$ cat src/rtl/alu_cmd_responder.sv
// rtl/alu_cmd_responder.sv - command/response wrapper that drives a combinational ALU and queues its results
//
// Accepts {a, b, opcode, mode} on a valid/ready command stream. Each accepted command is
// registered onto the ALU inputs. The inputs are held for SETTLE_CYCLES edges. The ALU result
// and flags are then captured into a first-word-fall-through response FIFO. A valid/ready
// response stream drains that FIFO.
//
// Parameters: SETTLE_CYCLES (>=1) edges the ALU inputs are held before capture,
//             RSP_DEPTH (power of two, >=2) response FIFO entries.
// Ports:      clk, rst_n (synchronous, active low)
//             cmd_valid/cmd_ready/cmd_a/cmd_b/cmd_opcode/cmd_mode   command stream
//             alu_a/alu_b/alu_opcode/alu_mode                         registered ALU drive
//             alu_out/alu_flags {za,zb,eq,gt,lt}                      ALU result inputs
//             rsp_valid/rsp_ready/rsp_data/rsp_flags                  response stream
//             busy                                                    op in flight or FIFO non-empty
// Optional:   ALU_RSP_TAG_EN adds cmd_tag/rsp_tag (4 bits). The tag travels with its response.
module alu_cmd_responder #(
    parameter int SETTLE_CYCLES = 1,
    parameter int RSP_DEPTH     = 4
) (
    input  logic        clk,
    input  logic        rst_n,
    input  logic        cmd_valid,
    output logic        cmd_ready,
    input  logic [15:0] cmd_a,
    input  logic [15:0] cmd_b,
    input  logic [2:0]  cmd_opcode,
    input  logic        cmd_mode,
`ifdef ALU_RSP_TAG_EN
    input  logic [3:0]  cmd_tag,
    output logic [3:0]  rsp_tag,
`endif
    output logic [15:0] alu_a,
    output logic [15:0] alu_b,
    output logic [2:0]  alu_opcode,
    output logic        alu_mode,
    input  logic [31:0] alu_out,
    input  logic [4:0]  alu_flags,
    output logic        rsp_valid,
    input  logic        rsp_ready,
    output logic [31:0] rsp_data,
    output logic [4:0]  rsp_flags,
    output logic        busy
);

    localparam int PW = $clog2(RSP_DEPTH);
    localparam int CW = PW + 1;
    localparam int SW = (SETTLE_CYCLES > 1) ? $clog2(SETTLE_CYCLES) : 1;
    localparam logic [SW-1:0] SETTLE_INIT = SW'(SETTLE_CYCLES - 1);
    localparam logic [CW-1:0] DEPTH_C     = CW'(RSP_DEPTH);

    typedef enum logic {IDLE, DRIVE} state_t;

    state_t        state, state_nxt;
    logic [SW-1:0] settle_cnt;
    logic [PW-1:0] wr_ptr, rd_ptr;
    logic [CW-1:0] count;
    logic [31:0]   mem_data  [RSP_DEPTH];
    logic [4:0]    mem_flags [RSP_DEPTH];
    logic          accept, push, pop;

`ifdef ALU_RSP_TAG_EN
    logic [3:0]    tag_q;
    logic [3:0]    mem_tag [RSP_DEPTH];
`endif

    // A FIFO slot is reserved at accept time. The capture in DRIVE therefore always finds room.
    assign cmd_ready = rst_n && (state == IDLE) && (count < DEPTH_C);
    assign rsp_valid = (count != '0);
    assign pop       = rsp_valid && rsp_ready;
    assign busy      = (state != IDLE) || (count != '0);

    always_comb begin
        state_nxt = state;
        accept    = 1'b0;
        push      = 1'b0;
        case (state)
            IDLE: begin
                if (cmd_valid && cmd_ready) begin
                    accept    = 1'b1;
                    state_nxt = DRIVE;
                end
            end
            DRIVE: begin
                if (settle_cnt == '0) begin
                    push      = 1'b1;
                    state_nxt = IDLE;
                end
            end
            default: state_nxt = IDLE;
        endcase
    end

    always_ff @(posedge clk) begin
        if (!rst_n) begin
            state <= IDLE;
        end else begin
            state <= state_nxt;
        end
    end

    always_ff @(posedge clk) begin
        if (!rst_n) begin
            alu_a      <= '0;
            alu_b      <= '0;
            alu_opcode <= '0;
            alu_mode   <= 1'b0;
            settle_cnt <= '0;
            wr_ptr     <= '0;
            rd_ptr     <= '0;
            count      <= '0;
`ifdef ALU_RSP_TAG_EN
            tag_q      <= '0;
`endif
        end else begin
            // The alu_* registers keep the last operands after capture, so the ALU outputs stay quiet.
            if (accept) begin
                alu_a      <= cmd_a;
                alu_b      <= cmd_b;
                alu_opcode <= cmd_opcode;
                alu_mode   <= cmd_mode;
                settle_cnt <= SETTLE_INIT;
`ifdef ALU_RSP_TAG_EN
                tag_q      <= cmd_tag;
`endif
            end else if (state == DRIVE && settle_cnt != '0) begin
                settle_cnt <= settle_cnt - 1'b1;
            end
            // RSP_DEPTH is a power of two. The pointers therefore wrap naturally.
            if (push) wr_ptr <= wr_ptr + 1'b1;
            if (pop)  rd_ptr <= rd_ptr + 1'b1;
            case ({push, pop})
                2'b10:   count <= count + 1'b1;
                2'b01:   count <= count - 1'b1;
                default: count <= count;
            endcase
        end
    end

    // The storage needs no reset. The head is gated to zero while the FIFO is empty.
    always_ff @(posedge clk) begin
        if (push) begin
            mem_data[wr_ptr]  <= alu_out;
            mem_flags[wr_ptr] <= alu_flags;
`ifdef ALU_RSP_TAG_EN
            mem_tag[wr_ptr]   <= tag_q;
`endif
        end
    end

    assign rsp_data  = rsp_valid ? mem_data[rd_ptr]  : '0;
    assign rsp_flags = rsp_valid ? mem_flags[rd_ptr] : '0;
`ifdef ALU_RSP_TAG_EN
    assign rsp_tag   = rsp_valid ? mem_tag[rd_ptr]   : '0;
`endif

endmodule

$ cat config.mk
export PLATFORM = ihp-sg13g2
export DESIGN_NAME = alu_cmd_responder
export DESIGN_NICKNAME = d
export VERILOG_FILES = /design/src/rtl/alu_cmd_responder.sv
export SDC_FILE = /design/constraint.sdc
export NUM_CORES = 1
export LEC_CHECK = 0
export ABC_CLOCK_PERIOD_IN_PS = 2100
export BUFFER_PORTS_ARGS = -buffer_cell sg13g2_buf_2
export CAP_MARGIN = 20
export CORE_MARGIN = 22
export CORE_UTILIZATION = 35
export DETAILED_ROUTE_END_ITERATION = 8
export SLEW_MARGIN = 30
export SYNTH_ARGS = -nofsm -noshare
export SYNTH_HDL_FRONTEND = slang
export SYNTH_SLANG_ARGS = --single-unit
$ cat constraint.sdc
create_clock -name clk -period 2.1 [get_ports clk]
set_input_delay 0.105 -clock clk [delete_from_list [all_inputs] [get_ports clk]]
set_output_delay 0.105 -clock clk [all_outputs]
set_load 0.01 [all_outputs]
==> run_results.csv, run 1 <==
group,metric,value,unit
timing,timing.fmax,0.584,GHz
die,io_pins,153,
clock_tree,post-cts-setup-buffers,0,
die,die_w,260,um
detailed_routing,viasPerCell,5.15,
yosys,avgSynthCellArea,28.3,um^2
critical_path,critPathCaptureType,"output pin",
timing,fin_tns_setup,0,ps
clock_tree,cts_max_level,5,
finish,multi_input_area,5850,um^2
yosys,seq_area_frac_synth,58.7,%
die,die-area,67400,um^2
detailed_routing,metal3_length,14.2,mm
timing,drv_fanout,1,
detailed_routing,wl_metal4,45,um
detailed_routing,totalWireLength,29.8,mm
critical_path,start_kind,"register",
place,place.gp.congestion,0.559,
critical_path,setup.worst_path.class,"register to output pin",
finish,fill_cells,2502,
hold_path,hp-start,"alu_out[27]",
timing,max_slew_margin,84.1,%
detailed_routing,via_count,5474,
die,rows,56,
timing,post-route-period-util,81.5,%
clock_tree,tritoncts.num_buffers,49,
detailed_routing,drt_first_pass_iters,5,
finish,syn2layout_area_growth,31.4,%
run_status,status,"complete, but fails checks",
timing,rsz0062_at_grt,"false",
critical_path,worstPathMaxFanout,8,
detailed_routing,antenna_left,0,
detailed_routing,drcViolationCount,0,
clock_tree,clock_latency,380,ps
finish,drive_gt1_share,19.8,%
power_and_ir_drop,leakagePower,1670,nW
timing,hold_viol_final,0,
global_route,grt_start_max_net_pins,17,
global_route,track_usage,5.89,%
finish,final_util,46.9,%
place,portBuffers,152,
clock_tree,cts_tree,"built",
hold_path,hold_path_depth,3,
timing,setup_viol,0,
hold_path,min_to,"mem_data[0][27]$_DFFE_PP_",
detailed_routing,wl_metal2,15.5,mm
hold_path,hp-class,"input pin to register",
clock_tree,cts-root-buf,"buf_8",
power_and_ir_drop,powerDensity,474,nW/um^2
yosys,yosysUniqueCellTypes,30,
die,coreArea,45500,um^2
yosys,synthFlopType,"dfrbpq_1",
critical_path,r2r_end,"alu_a[15]$_SDFFE_PN0P_",
yosys,synthCells,575,
critical_path,rrSetupSlack,620,ps
clock_tree,clk_pin_slew,30,ps
die,die_h,260,um
global_route,overflow,0,
die,initial_utilization,35.7,%
yosys,netlist_area,16300,um^2
yosys,synth_seq_cells,195,
critical_path,cp.required,2000,ps
clock_tree,cts_buffer_depth,3,
power_and_ir_drop,peakVddDrop,0.00660,V
finish,diodes,0,
finish,seqCellArea,9550,um^2
critical_path,worstPathArrival,1610,ps
place,dpl.hpwl,21.7,mm
clock_tree,clock-sinks,195,
detailed_routing,drt-initial-drc-count,138,
timing,skew,18.4,ps
global_route,antenna_found_initial,0,
flow_run,maxCapViolCount,0,
detailed_routing,wl_per_cell,28.0,um
yosys,ys_warn_count,1,
run_status,violations,"max-fanout violations",
critical_path,reg2regPathDepth,7,
finish,nNetsFinal,1139,
timing,report.final.slew_viol_count,0,
global_route,first_global_vias,6336,
critical_path,r2r-start,"state$_SDFF_PN0_",
timing,finalCriticalPeriod,1710,ps
global_route,grt_pass1_wl,45.4,mm
timing,tightestPinTransition,400,ps
die,nWellTaps,0,
## layout make-up
class | count | share of cell area [%]
tie cells | 195 | 6.62
repair buffers | 282 | 14.1
clock buffers | 49 | 7.04
clock inverters | 3 | 0.0764
flip-flops and latches | 195 | 44.7
multi-input cells | 336 | 27.4
inverters | 3 | 0.0764
## how the worst max path moves through the flow
| stage | start | endpoint | slack [ps] |
|---|---|---|---|
| after global routing | register | rsp_flags[4] | 230 |
| after detailed placement | state$_SDFF_PN0_ | mem_data[3][17]$_DFFE_PP_ | 680 |
| after global placement | settle_cnt$_SDFFE_PP0P_ | mem_data[2][13]$_DFFE_PP_ | 720 |
| after floorplan | state$_SDFF_PN0_ | mem_data[3][10]$_DFFE_PP_ | 1100 |
| final | register | rsp_data[24] | 390 |
| after CTS | register | rsp_flags[4] | 310 |
## power by group
part           switching, W  total [W]  internal (W)
clock network       0.00114    0.00340       0.00226
logic              0.000345   0.000977      0.000632
registers          0.000148    0.00575       0.00560
## cell families (layout without fill, tap and decap cells)
logic type / Yosys count / after routing / share of synthesized area (%)
other: 1 / 195 / 0.0446
flip-flops: 195 / 195 / 58.7
multiplexers: 221 / 221 / 29.2
XOR/XNOR: 6 / 6 / 0.536
buffers and inverters: 43 / 337 / 5.24
AO/OA/AOI/OAI: 6 / 6 / 0.357
AND/OR/NAND/NOR: 103 / 103 / 5.87
## critical path, cell delays in order (launching register included)
cell      delay, ps
dfrbpq_1        320
buf_1           390
mux4_1          330
and2_1          100
buf_2            90
## Yosys cell counts, types with 4 or more instances
master / instances / area [um^2]
buf_1: 10 / 72.6
xnor2_1: 4 / 58.1
buf_16: 9 / 408
buf_4: 9 / 131
a21oi_1: 4 / 36.3
mux2_1: 184 / 3340
mux4_1: 37 / 1410
buf_2: 4 / 36.3
dfrbpq_1: 195 / 9550
nor2_1: 7 / 50.8
and2_1: 73 / 662
buf_8: 8 / 189
## sequential cells by signal (all words and copies together) (netlist names), named ones only
register	cells
alu_b	16
mem_flags	20
rd_ptr	2
alu_a	16
alu_mode	1
count	3
settle_cnt	1
state	1
mem_data	128
alu_opcode	3
wr_ptr	2
## layer usage
| layer | track usage [%] | vias up | share of wire, % |
|---|---|---|---|
| Metal1 | - | 3029 | - |
| Metal2 | 13.7 | 2434 | 52 |
| Metal3 | 10.2 | 11 | 48 |
| Metal4 | 0 | 0 | 0.15 |
| Metal5 | 0 | - | 0 |
## through the flow
step	worst slack, ps	cells	hold WS [ps]	total power (W)	area (um^2)
3_5_place_dp	682	935	305	0.00669	18600
2_1_floorplan	1100	769	234	0.00641	17700
3_3_place_gp	715	935	308	0.00668	18600
4_1_cts	314	1062	7.15	0.0102	21400
6_report	388	1063	315	0.0101	21400
5_1_grt	227	1063	268	0.0105	21400
## layout by cell type (no fill, tap or decap), types with 2 or more instances in the layout
| cell type | synthesis | routed |
|---|---|---|
| nor3_1 | 3 | 3 |
| nor2b_2 | 2 | 2 |
| dfrbpq_1 | 195 | 195 |
| nand2_1 | 3 | 3 |
| buf_2 | 4 | 155 |
| buf_16 | 9 | 16 |
| inv_1 | 3 | 6 |
| tiehi | 1 | 195 |
| buf_1 | 10 | 51 |
| xor2_1 | 2 | 2 |
| buf_8 | 8 | 33 |
| mux4_1 | 37 | 37 |
| xnor2_1 | 4 | 4 |
| nor2_2 | 2 | 2 |
| nand3b_1 | 3 | 3 |
| nand3_1 | 3 | 3 |
| a21oi_1 | 4 | 4 |
| dlygate4sd3_1 | 0 | 76 |
| nor2_1 | 7 | 7 |
| mux2_1 | 184 | 184 |
| and2_1 | 73 | 73 |
## timing repair
action | 4_1_cts | 5_1_grt
hold buffers | 75 | 1
resized for setup | 0 | 0
endpoints found under the hold margin | 186 | 1
Note: power is estimated with default switching activity, not from simulation.
==> run 2: changes to the inputs <==
--- a/config.mk
+++ b/config.mk
@@ -5,7 +5,8 @@
 export SDC_FILE = /design/constraint.sdc
 export NUM_CORES = 1
 export LEC_CHECK = 0
-export ABC_CLOCK_PERIOD_IN_PS = 2100
+export ABC_AREA = 1
+export ABC_CLOCK_PERIOD_IN_PS = 1520
 export BUFFER_PORTS_ARGS = -buffer_cell sg13g2_buf_2
 export CAP_MARGIN = 20
 export CORE_MARGIN = 22
==> constraint.sdc (replaced) <==
create_clock -name clk -period 1.52 [get_ports clk]
set_input_delay 0.076 -clock clk [delete_from_list [all_inputs] [get_ports clk]]
set_output_delay 0.076 -clock clk [all_outputs]
set_load 0.01 [all_outputs]
==> run 2 against run 1 <==
Via count rose by 45%. Final area is 4.7% higher. Critical path depth rose by 3. Clock skew down 10 ps. First-iteration DRC count grew 120%. Synthesized cell count increased by 78%. Core utilization is 0.71 points higher. Wire length is 16% higher. The run still ends with max-fanout violations unresolved. Hold slack got worse by 290 ps. Global-route usage is 0.82 points higher. Final cell count increased by 46%. Clock power increased by 38%.
==> run_results.csv, run 2 <==
group,metric,value,unit
run_status,status,"complete, but fails checks",
run_status,violations,"max-fanout violations",
yosys,yosysUniqueCellTypes,25,
finish,drive_gt1_share,15.2,%
place,portBuffers,152,
place,dp_cells,1421,
critical_path,start_kind,"register",
detailed_routing,antenna_left,0,
yosys,synth_top_cell_by_area,"dfrbpq_1",
global_route,grt_pass1_wl,54.4,mm
yosys,synth_comb_area_leader,"compound AO/OA/AOI/OAI gates",
clock_tree,clock-sinks,195,
finish,nNetsFinal,1625,
critical_path,path_delay_family,"buffers and inverters",
clock_tree,cts-root-buf,"buf_8",
yosys,netlist_area,16700,um^2
timing,timing.fmax,0.699,GHz
critical_path,critPathCaptureType,"register",
critical_path,crit_buf_inv,3,
yosys,synth_seq_cells,195,
place,dpl.hpwl,26.4,mm
timing,report.final.slew_viol_count,0,
critical_path,crit_start,"count[2]$_SDFFE_PN0P_",
clock_tree,clk_pin_slew,30,ps
place,place_area,19600,um^2
yosys,synthMuxAreaShare,0,%
yosys,synth_compound_area_share,18.9,%
clock_tree,cts_tree,"built",
global_route,track_usage,6.70,%
die,coreArea,47000,um^2
global_route,grtUsagemetal2,15.9,%
timing,skew,7.97,ps
finish,final_cell_mix,"o21ai_1 (221), tiehi (195), dfrbpq_1 (193), buf_2 (169), nand2_1 (162)",
hold_path,hp-start,"rsp_ready",
detailed_routing,wl_metal2,18.1,mm
yosys,synthCells,1025,
power_and_ir_drop,peakVddDrop,0.0167,V
critical_path,cp.required,1760,ps
die,die-area,68800,um^2
finish,final_area,22400,um^2
global_route,grt_start_max_net_pins,17,
global_route,first_global_vias,8366,
global_route,antenna_found_initial,0,
die,initial_utilization,35.6,%
clock_tree,tritoncts.num_buffers,49,
clock_tree,clock_latency,370,ps
yosys,ys_warn_count,1,
timing,tightestPinTransition,221,ps
die,die_h,262,um
hold_path,hold_path_depth,5,
yosys,synth.area.top_cells,"dfrbpq_1 (57%), o21ai_1 (12%), nand2_1 (7.0%), a21oi_1 (4.1%), nand2b_1 (4.1%)",
yosys,yosysMostFrequentCell,"o21ai_1",
finish,largest_reg_flops,128,
critical_path,worstPathMaxFanout,8,
critical_path,crit_cells,7,
flow_run,maxCapViolCount,0,
timing,setup_viol,0,
critical_path,setup.worst_path.class,"register to register",
die,io_pins,153,
yosys,synthFlopType,"dfrbpq_1",
detailed_routing,wl_metal4,377,um
power_and_ir_drop,powerDensity,689,nW/um^2
finish,largest_registers,"mem_data (128), mem_flags (20)",
finish,diodes,0,
critical_path,crit_path_max_incr_delay,390,ps
die,nWellTaps,0,
die,die_w,262,um
timing,finalCriticalPeriod,1430,ps
detailed_routing,drt-initial-drc-count,304,
hold_path,hp-class,"input pin to register",
finish,fin_cells,1549,
critical_path,worstPathArrival,1670,ps
timing,max_slew_margin,91.2,%
finish,regMostFlops,"mem_data",
die,rows,57,
yosys,yosys-top-cells-count,"o21ai_1 (221), dfrbpq_1 (195), nand2_1 (162)",
detailed_routing,totalWireLength,34.7,mm
global_route,metal3_usage,11.4,%
clock_tree,cts_max_level,5,
detailed_routing,metal3_length,16.2,mm
yosys,yosys.area_share.simple,14.8,%
detailed_routing,viasPerCell,5.13,
clock_tree,cts_buffer_depth,3,
critical_path,r2r-start,"count[2]$_SDFFE_PN0P_",
yosys,synth-xor-area-share,0.0870,%
critical_path,cp_common_cell,"buf_1",
finish,final_common_cell,"o21ai_1",
detailed_routing,drt_first_pass_iters,4,
timing,hold_viol_final,0,
global_route,overflow,0,
detailed_routing,drcViolationCount,0,
timing,fin_tns_setup,0,ps
global_route,metal4_usage,0.0253,%
detailed_routing,via_count,7940,
clock_tree,post-cts-setup-buffers,0,
finish,syn2layout_area_growth,34.0,%
timing,fin_hold_ws,25.2,ps
global_route,grt_busiest_layer,"Metal2",
critical_path,crit_path_top_delay_cell,"dlygate4sd3_1",
critical_path,crit_path_cell_trace,"nor3_2, nand2_1, buf_1, buf_1, o21ai_1, dlygate4sd3_1, a21oi_1",
critical_path,reg2regPathDepth,7,
yosys,synth_top_area_share,57.2,%
timing,post-route-period-util,94.1,%
power_and_ir_drop,leakagePower,1690,nW
yosys,seq_area_frac_synth,57.2,%
detailed_routing,wl_per_cell,22.4,um
yosys,avgSynthCellArea,16.3,um^2
timing,drv_fanout,1,
place,place.gp.congestion,0.574,
-- run 2: worst min-delay path: stages --
cell and delay [ps]:
buf_2 70, nand4_1 60, nand3_1 80, nand2_1 40, nor2b_1 30
-- run 2: area by class of cell --
type                            count  area [um^2]
Timing Repair Buffer              351         3570
Inverter                          119          664
Multi-Input combinational cell    637         5650
Tie cell                          195         1420
Clock inverter                      3         16.3
Fill cell                        2734        24600
Clock buffer                       49         1500
Sequential cell                   195         9560
-- run 2: logic make-up after synthesis --
group | after synthesis
other | 1
and+or+nand+nor | 303
DFF | 195
AOI/OAI and AO/OA | 333
xor gates and xnor gates | 1
buffers and inverters | 192
-- run 2: layer usage --
layer	share of wire, %	vias to the layer above
Metal5	0	-
Metal4	1.1	0
Metal3	47	84
Metal2	52	3517
Metal1	-	4339
-- run 2: final timing paths --
check | slack (ps) | end
setup reg to reg | 90 | alu_b[14]$_SDFFE_PN0P_
hold reg to reg | 280 | mem_flags[0][2]$_DFFE_PP_
hold / removal | 30 | count[2]$_SDFFE_PN0P_
setup / recovery | 90 | alu_b[14]$_SDFFE_PN0P_
-- run 2: what timing repair did --
action                                  in CTS  in global routing
pin swaps                                    0                  0
cloned                                       0                  0
hold endpoints to repair                   184                  0
resized for setup                           11                  8
endpoints found under the setup margin      33                 36
hold buffers                                76                  0
-- run 2: through the flow --
step	worst slack, ps	power [W]	util (%)
6_report	90.0	0.0154	47.7
5_1_grt	-0.635	0.0161	47.7
4_1_cts	-3.71	0.0155	47.6
3_5_place_dp	224	0.0106	41.7
3_3_place_gp	264	0.0106	41.7
2_1_floorplan	599	0.00952	-
-- run 2: power breakdown --
group	switching (W)	internal (W)
Sequential	0.000268	0.00776
Combinational	0.00149	0.00119
Clock	0.00157	0.00313
Total	0.00333	0.0121
